`config.mk`:
```
export PLATFORM = ihp-sg13g2
export DESIGN_NAME = jtag_tap_controller
export DESIGN_NICKNAME = d
export VERILOG_FILES = /design/src/rtl/jtag_types_pkg.sv /design/src/rtl/tap_fsm.sv /design/src/rtl/jtag_tap_controller.sv
export SDC_FILE = /design/constraint.sdc
export NUM_CORES = 1
export LEC_CHECK = 0
export BUFFER_PORTS_ARGS = -buffer_cell sg13g2_buf_1
export CAP_MARGIN = 20
export CORE_AREA = 18 18 81 84
export DETAILED_ROUTE_END_ITERATION = 8
export DIE_AREA = 0 0 99 102
export PLACE_DENSITY = 0.47
export SLEW_MARGIN = 20
export SYNTH_ARGS = -nofsm -noshare
export SYNTH_HDL_FRONTEND = slang
export SYNTH_SLANG_ARGS = --single-unit
export TNS_END_PERCENT = 5
```
`constraint.sdc`:
```
create_clock -name TCK -period 2.1 [get_ports TCK]
set_input_delay 0.315 -clock TCK [delete_from_list [all_inputs] [get_ports TCK]]
set_output_delay 0.315 -clock TCK [all_outputs]
set_load 0.01 [all_outputs]
```
`src/rtl/jtag_types_pkg.sv`:
```
// jtag_types_pkg
// Shared JTAG types for the TAP controller slice.
//   tap_state_t   : 4-bit TAP state; the values are the IEEE 1149.1 Table 6-3
//                   encodings, so tap_state can be compared with other
//                   1149.1 tooling without any translation.
//   instruction_t : IR opcodes understood by the instruction decoder.
//   isShiftState  : true in SHIFT_DR or SHIFT_IR. These are the only states
//                   in which TDO carries scan data.
package jtag_types_pkg;

  typedef enum logic [3:0] {
    EXIT2_DR         = 4'h0,
    EXIT1_DR         = 4'h1,
    SHIFT_DR         = 4'h2,
    PAUSE_DR         = 4'h3,
    SELECT_IR        = 4'h4,
    UPDATE_DR        = 4'h5,
    CAPTURE_DR       = 4'h6,
    SELECT_DR        = 4'h7,
    EXIT2_IR         = 4'h8,
    EXIT1_IR         = 4'h9,
    SHIFT_IR         = 4'hA,
    PAUSE_IR         = 4'hB,
    RUN_TEST_IDLE    = 4'hC,
    UPDATE_IR        = 4'hD,
    CAPTURE_IR       = 4'hE,
    TEST_LOGIC_RESET = 4'hF
  } tap_state_t;

  // Opcodes. All-ones is BYPASS, as 1149.1 requires.
  typedef enum logic [3:0] {
    IR_EXTEST     = 4'h0,
    IR_SAMPLE     = 4'h1,
    IR_IDCODE     = 4'h2,
    IR_AHB_ACCESS = 4'h8,
    IR_BYPASS     = 4'hF
  } instruction_t;

  function automatic logic isShiftState(input tap_state_t s);
    return (s == SHIFT_DR) || (s == SHIFT_IR);
  endfunction

endpackage

```
`src/rtl/tap_fsm.sv`:
```
// tap_fsm
// The 16-state IEEE 1149.1 TAP state register together with its next-state
// logic. It contains no output decode.
//   TCK       : test clock
//   TRST      : synchronous active-high reset to TEST_LOGIC_RESET. It
//               takes priority over TMS.
//   TMS       : test mode select, sampled on rising TCK
//   tap_state : current TAP state (registered)
module tap_fsm
  import jtag_types_pkg::*;
(
  input  logic       TCK,
  input  logic       TRST,
  input  logic       TMS,
  output tap_state_t tap_state
);

  tap_state_t r_state;

  // One transition per TCK. Each state has exactly two successors,
  // chosen by TMS.
  always_ff @(posedge TCK) begin
    if (TRST) begin
      r_state <= TEST_LOGIC_RESET;
    end else begin
      unique case (r_state)
        TEST_LOGIC_RESET: r_state <= TMS ? TEST_LOGIC_RESET : RUN_TEST_IDLE;
        RUN_TEST_IDLE:    r_state <= TMS ? SELECT_DR        : RUN_TEST_IDLE;
        SELECT_DR:        r_state <= TMS ? SELECT_IR        : CAPTURE_DR;
        CAPTURE_DR:       r_state <= TMS ? EXIT1_DR         : SHIFT_DR;
        SHIFT_DR:         r_state <= TMS ? EXIT1_DR         : SHIFT_DR;
        EXIT1_DR:         r_state <= TMS ? UPDATE_DR        : PAUSE_DR;
        PAUSE_DR:         r_state <= TMS ? EXIT2_DR         : PAUSE_DR;
        EXIT2_DR:         r_state <= TMS ? UPDATE_DR        : SHIFT_DR;
        UPDATE_DR:        r_state <= TMS ? SELECT_DR        : RUN_TEST_IDLE;
        SELECT_IR:        r_state <= TMS ? TEST_LOGIC_RESET : CAPTURE_IR;
        CAPTURE_IR:       r_state <= TMS ? EXIT1_IR         : SHIFT_IR;
        SHIFT_IR:         r_state <= TMS ? EXIT1_IR         : SHIFT_IR;
        EXIT1_IR:         r_state <= TMS ? UPDATE_IR        : PAUSE_IR;
        PAUSE_IR:         r_state <= TMS ? EXIT2_IR         : PAUSE_IR;
        EXIT2_IR:         r_state <= TMS ? UPDATE_IR        : SHIFT_IR;
        UPDATE_IR:        r_state <= TMS ? SELECT_DR        : RUN_TEST_IDLE;
        default:          r_state <= TEST_LOGIC_RESET;
      endcase
    end
  end

  assign tap_state = r_state;

endmodule

```
`src/rtl/jtag_tap_controller.sv`:
```
// jtag_tap_controller
// Top of the TAP sequencer. It wraps tap_fsm and adds the following logic:
//   - Moore strobe decode for the IR and for the data registers.
//   - A one-hot DR enable with priority bypass > id > ahb > bsr. When no
//     select is asserted, bypass is enabled.
//   - The TDO source mux and the registered TDO / tdo_en outputs.
// Ports:
//   TCK, TRST, TMS                  clock, synchronous reset, mode select
//   *_select                        DR selects from the instruction decoder
//   ir_tdo, bsr_tdo, id_tdo,
//   bypass_tdo, ahb_tdo             serial outputs of the IR and DRs
//   tap_state, tlr_reset            current state / Test-Logic-Reset flag
//   capture/shift/update_ir|dr      scan strobes
//   bsr_en, id_en, bypass_en, ahb_en one-hot DR enable
//   TDO, tdo_en                     registered serial out and driver enable
module jtag_tap_controller
  import jtag_types_pkg::*;
(
  input  logic       TCK,
  input  logic       TRST,
  input  logic       TMS,
  input  logic       bsr_select,
  input  logic       id_select,
  input  logic       bypass_select,
  input  logic       ahb_select,
  input  logic       ir_tdo,
  input  logic       bsr_tdo,
  input  logic       id_tdo,
  input  logic       bypass_tdo,
  input  logic       ahb_tdo,
  output tap_state_t tap_state,
  output logic       tlr_reset,
  output logic       capture_ir,
  output logic       shift_ir,
  output logic       update_ir,
  output logic       capture_dr,
  output logic       shift_dr,
  output logic       update_dr,
  output logic       bsr_en,
  output logic       id_en,
  output logic       bypass_en,
  output logic       ahb_en,
  output logic       TDO,
  output logic       tdo_en
);

  tap_state_t w_state;
  logic       w_drTdo;
  logic       w_enterTlr;
  logic       r_tdo;
  logic       r_tdoEn;

  tap_fsm u_tapFsm (
    .TCK       (TCK),
    .TRST      (TRST),
    .TMS       (TMS),
    .tap_state (w_state)
  );

  assign tap_state = w_state;

  // The strobes are decoded from the state register alone. A TRST that
  // moves the state to TLR therefore drops every strobe in that same cycle.
  assign tlr_reset  = (w_state == TEST_LOGIC_RESET);
  assign capture_ir = (w_state == CAPTURE_IR);
  assign shift_ir   = (w_state == SHIFT_IR);
  assign update_ir  = (w_state == UPDATE_IR);
  assign capture_dr = (w_state == CAPTURE_DR);
  assign shift_dr   = (w_state == SHIFT_DR);
  assign update_dr  = (w_state == UPDATE_DR);

  // Priority encode of the DR selects. Bypass is enabled when nothing
  // else is selected, so exactly one enable is always high.
  always_comb begin
    bsr_en    = 1'b0;
    id_en     = 1'b0;
    bypass_en = 1'b0;
    ahb_en    = 1'b0;
    if (bypass_select || !(id_select || ahb_select || bsr_select)) begin
      bypass_en = 1'b1;
    end else if (id_select) begin
      id_en = 1'b1;
    end else if (ahb_select) begin
      ahb_en = 1'b1;
    end else begin
      bsr_en = 1'b1;
    end
  end

  always_comb begin
    w_drTdo = bsr_tdo;
    if (bypass_en) begin
      w_drTdo = bypass_tdo;
    end else if (id_en) begin
      w_drTdo = id_tdo;
    end else if (ahb_en) begin
      w_drTdo = ahb_tdo;
    end
  end

  // SELECT_IR with TMS=1 is the only path into TLR other than TRST.
  // Clearing TDO on that edge puts TDO at 0 as the state arrives in TLR.
  assign w_enterTlr = (w_state == SELECT_IR) && TMS;

  // TDO follows the shifted bit one cycle late and holds its value
  // outside the shift states. tdo_en marks the cycles in which TDO carries
  // scan data.
  always_ff @(posedge TCK) begin
    if (TRST) begin
      r_tdo   <= 1'b0;
      r_tdoEn <= 1'b0;
    end else begin
      r_tdoEn <= isShiftState(w_state);
      if ((w_state == TEST_LOGIC_RESET) || w_enterTlr) begin
        r_tdo <= 1'b0;
      end else if (w_state == SHIFT_IR) begin
        r_tdo <= ir_tdo;
      end else if (w_state == SHIFT_DR) begin
        r_tdo <= w_drTdo;
      end
    end
  end

  assign TDO    = r_tdo;
  assign tdo_en = r_tdoEn;

endmodule
```
==> results of run 1 <==
## logic make-up after synthesis
logic type / Yosys count / share of synthesized area, %
AO/OA/AOI/OAI: 16 / 21.9
buffers and inverters: 8 / 7.38
other: 1 / 0.868
AND/OR/NAND/NOR: 33 / 34.7
flip-flops: 6 / 35.1
## registers in the layout, summed over array words and instances (netlist names)
register,cells
u_tapFsm.tap_state,4
tdo_en,1
TDO,1
## cell type report
| type | instances | share of cell area (%) |
|---|---|---|
| repair buffers | 30 | 19.9 |
| multi-input cells | 49 | 43.3 |
| tie cells | 6 | 3.98 |
| clock buffers | 3 | 2.49 |
| flip-flops and latches | 6 | 26.9 |
| inverters | 7 | 3.48 |
## path summary, 6_finish.rpt
path	endpoint	slack (ns)	depth (start not counted)
max	shift_ir	0.87	4
min reg2reg	TDO	0.33	2
min	TDO	0.33	2
max reg2reg	TDO	1.17	5
## through the flow
step / cells / setup WS [ns] / power [uW] / util, % / area [um^2]
after global placement: 98 / 0.994 / 247 / 26.6 / 1070
after detailed placement: 98 / 0.988 / 247 / 26.6 / 1070
final: 101 / 0.872 / 297 / 27.3 / 1090
after floorplan: 69 / 1.16 / 220 / - / 873
after CTS: 101 / 0.855 / 302 / 27.3 / 1090
after global routing: 101 / 0.759 / 321 / 27.3 / 1090
## report_power, final
group | internal [uW] | switching, uW
Combinational | 31.6 | 43.6
Sequential | 160 | 8.48
Clock | 28.0 | 25.3
Total | 220 | 77.4
## worst max-delay path, cell delays in order (launching register included)
cell	delay [ns]
dfrbpq_1	0.24
nand2b_2	0.18
or2_1	0.18
nor2_1	0.06
buf_1	0.10
## per-layer routing
layer	track usage, %	vias up
Metal2	6.82	230
Metal1	-	291
Metal5	0	-
Metal3	5.61	0
Metal4	0	0
## cells in the final DEF, fill, tap and decap left out, types with 3 or more instances in the layout
cell type and count:
buf_2 3, nor2_1 7, nand2_1 5, a221oi_1 3, nor2b_1 4, dfrbpq_1 6, nor3_1 6, buf_1 30
inv_1 7, a21o_1 4, o21ai_1 6, tiehi 6, or2_1 3
==> run summary, run 1 <==
R2R Path Start: u_tapFsm.tap_state[3]
Final worst path period share: 58.5%
Post-cts sizing count: 0
RSZ-0062 raised after global routing: no
Initial antenna violation count: 0
Fraction of layout cells with a size suffix above 1: 5.94%
Sequential fraction of the synthesis area: 35.1%
Crit path max fanout: 8
Top post-synthesis cells by area: dfrbpq_1 35%, nor3_1 6.5%, o21ai_1 6.5%
Metal2 Wirelength: 1.02 mm
Gr usage total: 3.09%
Gate Count Post-Synth: 64
Crit path launch: u_tapFsm.tap_state[0]
IO Port Bufs: 28
N_diodes: 0
Clock Tree Root: buf_2
Finish-stage setup viols: 0
Post-Syn Area: 836 um^2
CTS tree: built
FF+latch count, synth: 6
DIE HEIGHT: 102 um
Ys flop type: dfrbpq_1
Power Dens Cells: 272 nW/um^2
Antenna-violating nets left: 0
DPL Wire Length: 1.75 mm
Core area: 4010 um^2
Slew HR: 94.1%
Metal4 routed WL: 0 um
Skew-Pair Late Insertion Delay: 0.15 ns
Synth cell types: 20
Via Count: 521
Tap Cells: 0
P_leak: 0.182 uW
Achievable frequency: 0.814 GHz
Multi-input logic area: 474 um^2
Setup Buffers After CTS: 0
TritonCTS Buffers: 3
Bufs on Longest Clock Path: 2
Nets: 115
Least-Margin Pin Slew: 0.148 ns
Remaining DRCs: 0
Tmin final: 1.23 ns
Die area: 10100 um^2
Ports: 29
Register area: 294 um^2
H-tree depth: 1
Slew Limit Fails: 0
Rows: 17
Max Cap Viol: 0
Min-delay worst type: flop to flop
Fin Setup TNS: 0 ns
Hold path startpoint: TDO
Die W: 99 um
Routed wire per std cell: 20.8 um
Top Metal Used: Metal3
Largest area contributor in the netlist: dfrbpq_1
Hold WS: 0.330 ns
Vias/cell: 5.16
Total wire length: 2.10 mm
Number of global-route vias before repair: 564
First-pass GRT wire length: 3.39 mm
Pin count of the biggest net entering global routing: 9
Startpoint type of the worst setup path: flop
Wire length on Metal3: 1.07 mm
Maximum VDD drop: 1.06 mV
Top cell type's share of synthesized area: 35.1%
CP Capture Type: output port
Clk slew on worst S/H paths: 0.04 ns
Worst path required time: 1.78 ns
Routability Congestion: 0.545
Status: finished clean
Final Hold Viols: 0
DR pass1 iterations: 4
Cts hold-fix bufs: 0
Mean Syn Cell Area: 13.1 um^2
Initial DRC Count: 62
Initial Util: 20.9%
Most frequent cells after synthesis: 7 x inv_1, 7 x nor2_1, 6 x dfrbpq_1, 6 x nor3_1, 6 x o21ai_1
Final clock skew: 0.00516 ns
GRT overflow: 0
CP Class: flop to output port
Max-fanout violation count: 0
Num Clock Sinks: 6
Area grow syn2layout: 30.8%
CP arrival: 0.91 ns
Yosys Warn Count: 1
FILL cells: 299
Power figures use the tool's default switching activity.
==> run 2: changes to the inputs <==
- clock period: 2.1 -> 1.2 ns (I/O delays scaled with it)
==> run 2 against run 1 <==
Compared with the run above: clock skew shrank 0.0037 ns; register-to-register slack lost 0.81 ns; wire length increased by 3.5%; highest routed layer is now Metal4; die area unchanged; global-route usage is 0.20 points higher; largest cell class unchanged.
==> run summary, run 2 (same netlist as run 1, synthesis figures left out) <==
Slowest stage delay, CP: 0.24 ns
DR pass1 iterations: 4
CP Capture Type: output port
Worst Hold Path Cells: 2
DPL Wire Length: 1.82 mm
Initial DRC Count: 40
Top Metal Used: Metal4
Area grow syn2layout: 33.4%
Gr usage total: 3.29%
Nets: 118
Core area: 4010 um^2
Metal4 routed WL: 12 um
CTS tree: built
Crit path max fanout: 8
Total wire length: 2.17 mm
Slew Limit Fails: 0
Achievable frequency: 0.957 GHz
Vias/cell: 5.10
Final Hold Viols: 0
CP arrival: 0.87 ns
Via Count: 530
P_leak: 0.180 uW
RSZ-0062 raised after global routing: no
Status: finished clean
CP cell instances: nand2b_2 > or2_1 > nor2_1 > buf_1
Startpoint type of the worst setup path: flop
Fin Setup TNS: 0 ns
Total chip power: 526 uW
Maximum VDD drop: 1.81 mV
Cell area after layout: 1120 um^2
Min-delay worst type: input port to flop
Final worst path period share: 87.1%
Fraction of layout cells with a size suffix above 1: 5.77%
Antenna-violating nets left: 0
TritonCTS Buffers: 3
Power Dens Cells: 472 nW/um^2
Tap Cells: 0
Ports: 29
Worst path required time: 1.02 ns
R2r setup slk: 0.36 ns
FILL cells: 300
Worst R2R End: TDO
GRT overflow: 0
Initial antenna violation count: 0
Placement Cell Area: 1070 um^2
Remaining DRCs: 0
Max Cap Viol: 0
Num Clock Sinks: 6
Slew HR: 93.4%
IO Port Bufs: 28
Hold path startpoint: TRST
Bufs on Longest Clock Path: 2
Finish-stage setup viols: 0
Slowest CP cell: dfrbpq_1
Hold endpoint: tdo_en
Clk slew on worst S/H paths: 0.04 ns
Skew-Pair Late Insertion Delay: 0.14 ns
Max FFs per register: 4
Number of global-route vias before repair: 554
R2R Path Start: u_tapFsm.tap_state[0]
Clock Tree Root: buf_2
Initial Util: 20.9%
Hold WS: 0.248 ns
Metal2 Wirelength: 1.03 mm
H-tree depth: 1
Pin count of the biggest net entering global routing: 9
Routed wire per std cell: 20.9 um
Die area: 10100 um^2
Wire length on Metal3: 1.13 mm
Multi-input logic area: 474 um^2
DIE HEIGHT: 102 um
First-pass GRT wire length: 3.61 mm
Final clock skew: 0.00148 ns
N_diodes: 0
Worst R2R Path Depth: 4
Least-Margin Pin Slew: 0.164 ns
Most common cell after layout, fill and taps aside: buf_1
CP Class: flop to output port
Rows: 17
Register area: 294 um^2
Most frequent cells in the layout: 33 x buf_1, 7 x inv_1, 7 x nor2_1
Tmin final: 1.05 ns
Routability Congestion: 0.538
Die W: 99 um
Max-fanout violation count: 0
-- run 2: final cells by class --
type                    count  share of cell area (%)
multi-input cells          49                    42.4
flip-flops and latches      6                    26.3
repair buffers             33                    21.5
clock buffers               3                    2.44
inverters                   7                    3.41
tie cells                   6                    3.90
-- run 2: worst max path at each step --
stage,start,end,cells after the start
after global placement,u_tapFsm.tap_state[0],shift_ir,4
after CTS,u_tapFsm.tap_state[0],shift_ir,4
final,u_tapFsm.tap_state[0],shift_ir,4
after global routing,u_tapFsm.tap_state[0],shift_ir,4
after detailed placement,u_tapFsm.tap_state[0],shift_ir,4
after floorplan,u_tapFsm.tap_state[0],shift_dr,3
-- run 2: repair_timing --
| action | 4_1_cts | 5_1_grt |
|---|---|---|
| endpoints found under the setup margin | 0 | 2 |
| hold buffers | 0 | 0 |
| resized for setup | 0 | 0 |
| setup buffers | 0 | 2 |
-- run 2: power breakdown --
part | switching [uW] | internal (uW)
combinational | 75.3 | 58.1
clock | 43.4 | 49.0
sequential | 19.7 | 281
total | 138 | 388
-- run 2: critical path: cells and delay by family (launching register included) --
kind | cells | cell delay [ns]
buffers and inverters | 1 | 0.10
DFF | 1 | 0.24
and+or+nand+nor | 3 | 0.38
-- run 2: metal layers --
metal,track usage [%],vias to the layer above
Metal1,-,299
Metal2,7.85,227
Metal3,5.50,4
Metal4,0,0
Metal5,0,-
-- run 2: through the flow --
stage	utilization, %	instances	worst slack, ns
after detailed placement	26.8	99	0.251
after global routing	27.8	104	0.0253
after floorplan	-	69	0.398
after CTS	27.5	102	0.0798
final	27.8	104	0.155
after global placement	26.8	99	0.250
==> run 3: changes to the inputs <==
- ABC_AREA: unset -> 1
- PLACE_DENSITY: 0.47 -> 0.49
==> run 3 against run 2 <==
Compared with the run above: core utilization grew 1.7 points; critical path depth shrank 1; worst setup slack lost 0.010 ns; fmax shrank 0.98%; wire length is essentially flat; register-to-register slack lost 0.04 ns; sequential power grew 4%; global-route usage is the same; worst hold slack lost 0.022 ns; largest power group unchanged; via count grew 1.3%; critical path type unchanged.
==> run summary, run 3 <==
Achievable frequency: 0.947 GHz
R2r setup slk: 0.32 ns
Power Dens Cells: 481 nW/um^2
Antenna-violating nets left: 0
Largest family of logic cells by synthesized area: simple AND/OR/NAND/NOR gates
TritonCTS Buffers: 3
Vias/cell: 4.79
Cts hold-fix bufs: 0
Initial Util: 22.9%
Remaining DRCs: 0
Number of global-route vias before repair: 587
Routed wire per std cell: 19.4 um
Least-Margin Pin Slew: 0.219 ns
Post-Syn Area: 916 um^2
Max Cap Viol: 0
Crit path max fanout: 7
Gr usage total: 3.29%
Setup ws final: 0.144 ns
Most frequent cells in the layout: 28 x buf_1, 13 x nand2_1, 8 x nor2_1, 8 x inv_1
DR pass1 iterations: 4
Most frequent cells after synthesis: 13 x nand2_1, 8 x inv_1, 8 x nor2_1
Fin Setup TNS: 0 ns
Die area: 10100 um^2
Maximum VDD drop: 4.17 mV
Ports: 29
Final clock skew: 0.000759 ns
Tmin final: 1.06 ns
Compound-Gate Fraction of Synth Area: 11.7%
Top cell type's share of synthesized area: 32.1%
Worst R2R End: u_tapFsm.tap_state[0]
Post-synthesis xor/xnor area fraction: 0%
Total wire length: 2.17 mm
Placement Cell Area: 1160 um^2
Num Clock Sinks: 6
Via Count: 537
Most common cell after layout, fill and taps aside: buf_1
Status: finished clean
DIE HEIGHT: 102 um
Final worst path period share: 88.0%
Setup Buffers After CTS: 0
FILL cells: 289
Core area: 4010 um^2
Largest area contributor in the netlist: dfrbpq_1
Pre-CTS WS: 0.274 ns
Post-cts sizing count: 0
RSZ-0062 raised after global routing: no
Finish-stage setup viols: 0
Fraction of layout cells with a size suffix above 1: 18.8%
Initial antenna violation count: 0
FF+latch count, synth: 6
Wire length on Metal3: 1.07 mm
Max-fanout violation count: 0
Tap Cells: 0
Die W: 99 um
IO Port Bufs: 28
Multiplexer share of the synthesized area: 0%
Final Hold Viols: 0
Crit path launch: u_tapFsm.tap_state[1]
Simple-Gate Fraction of Synth Area: 43.6%
CP endpoint: shift_ir
Synth cell types: 20
CP Capture Type: output port
Metal4 routed WL: 5 um
Worst R2R Path Depth: 6
Rows: 17
Startpoint type of the worst setup path: flop
Slew HR: 91.3%
Area grow syn2layout: 29.1%
First-pass GRT wire length: 3.62 mm
CTS tree: built
Mean Syn Cell Area: 12.1 um^2
Top-count cell post-synth: nand2_1
N_diodes: 0
R2R Path Start: u_tapFsm.tap_state[2]
Nets: 126
Routability Congestion: 0.539
Gate Count Post-Synth: 76
CP Class: flop to output port
Clock Tree Root: buf_2
Max FFs per register: 4
Cell area after layout: 1180 um^2
Bufs on Longest Clock Path: 2
H-tree depth: 1
Yosys Warn Count: 1
P_leak: 0.179 uW
GRT overflow: 0
Ys flop type: dfrbpq_1
DPL Wire Length: 1.87 mm
Worst path required time: 1.02 ns
Metal2 Wirelength: 1.09 mm
Top post-synthesis cells by area: dfrbpq_1 32%, nand2_1 10%, nand2_2 7.1%
CP arrival: 0.88 ns
Sequential fraction of the synthesis area: 32.1%
Pin count of the biggest net entering global routing: 9
Skew-Pair Late Insertion Delay: 0.14 ns
Clk slew on worst S/H paths: 0.04 ns
Min-delay worst type: input port to flop
Slew Limit Fails: 0
Initial DRC Count: 23
run 3: layout make-up:
type | instances | area, um^2 | area share (%)
clock buffers | 3 | 27.2 | 2.30
inverters | 14 | 109 | 9.20
multi-input cells | 55 | 506 | 42.8
flip-flops and latches | 6 | 294 | 24.8
tie cells | 6 | 43.5 | 3.68
repair buffers | 28 | 203 | 17.2
run 3: through the flow:
| stage | cells | util [%] | hold slack, ns | total power, uW |
|---|---|---|---|---|
| floorplan | 81 | - | 0.236 | 421 |
| global placement | 109 | 28.8 | 0.355 | 484 |
| detailed placement | 109 | 28.8 | 0.356 | 482 |
| CTS | 112 | 29.5 | 0.227 | 578 |
| global route | 112 | 29.5 | 0.234 | 617 |
| finish | 112 | 29.5 | 0.226 | 569 |
run 3: report_power, final:
part | switching [uW] | internal (uW)
Sequential | 27.2 | 284
Clock | 44.7 | 49.0
Combinational | 101 | 63.2
Total | 173 | 396
run 3: kinds of logic (layout without fill, tap and decap cells):
family | after synthesis | in the layout
flops | 6 | 6
other cells | 1 | 6
simple gates | 45 | 45
buf+inv | 14 | 45
compound gates | 10 | 10
run 3: how the worst min path moves through the flow:
| stage | start | endpoint | slack [ns] | cells past startpoint |
|---|---|---|---|---|
| after floorplan | TRST | tdo_en | 0.24 | 1 |
| after global placement | TDO | TDO | 0.36 | 3 |
| after detailed placement | TDO | TDO | 0.36 | 3 |
| after CTS | TRST | tdo_en | 0.23 | 2 |
| after global routing | TRST | tdo_en | 0.23 | 2 |
| final | TRST | tdo_en | 0.23 | 2 |
run 3: worst max-delay path, cell delays in order, from the launching register on:
cell and delay, ns:
dfrbpq_1 0.28, nand3_1 0.24, nor2_2 0.11, buf_1 0.11
run 3: per-layer routing:
metal / part of all wire, % / GRT usage [%]
Metal2: 50 / 7.33
Metal3: 49 / 5.91
Metal4: 0.23 / 0
Metal5: 0 / 0
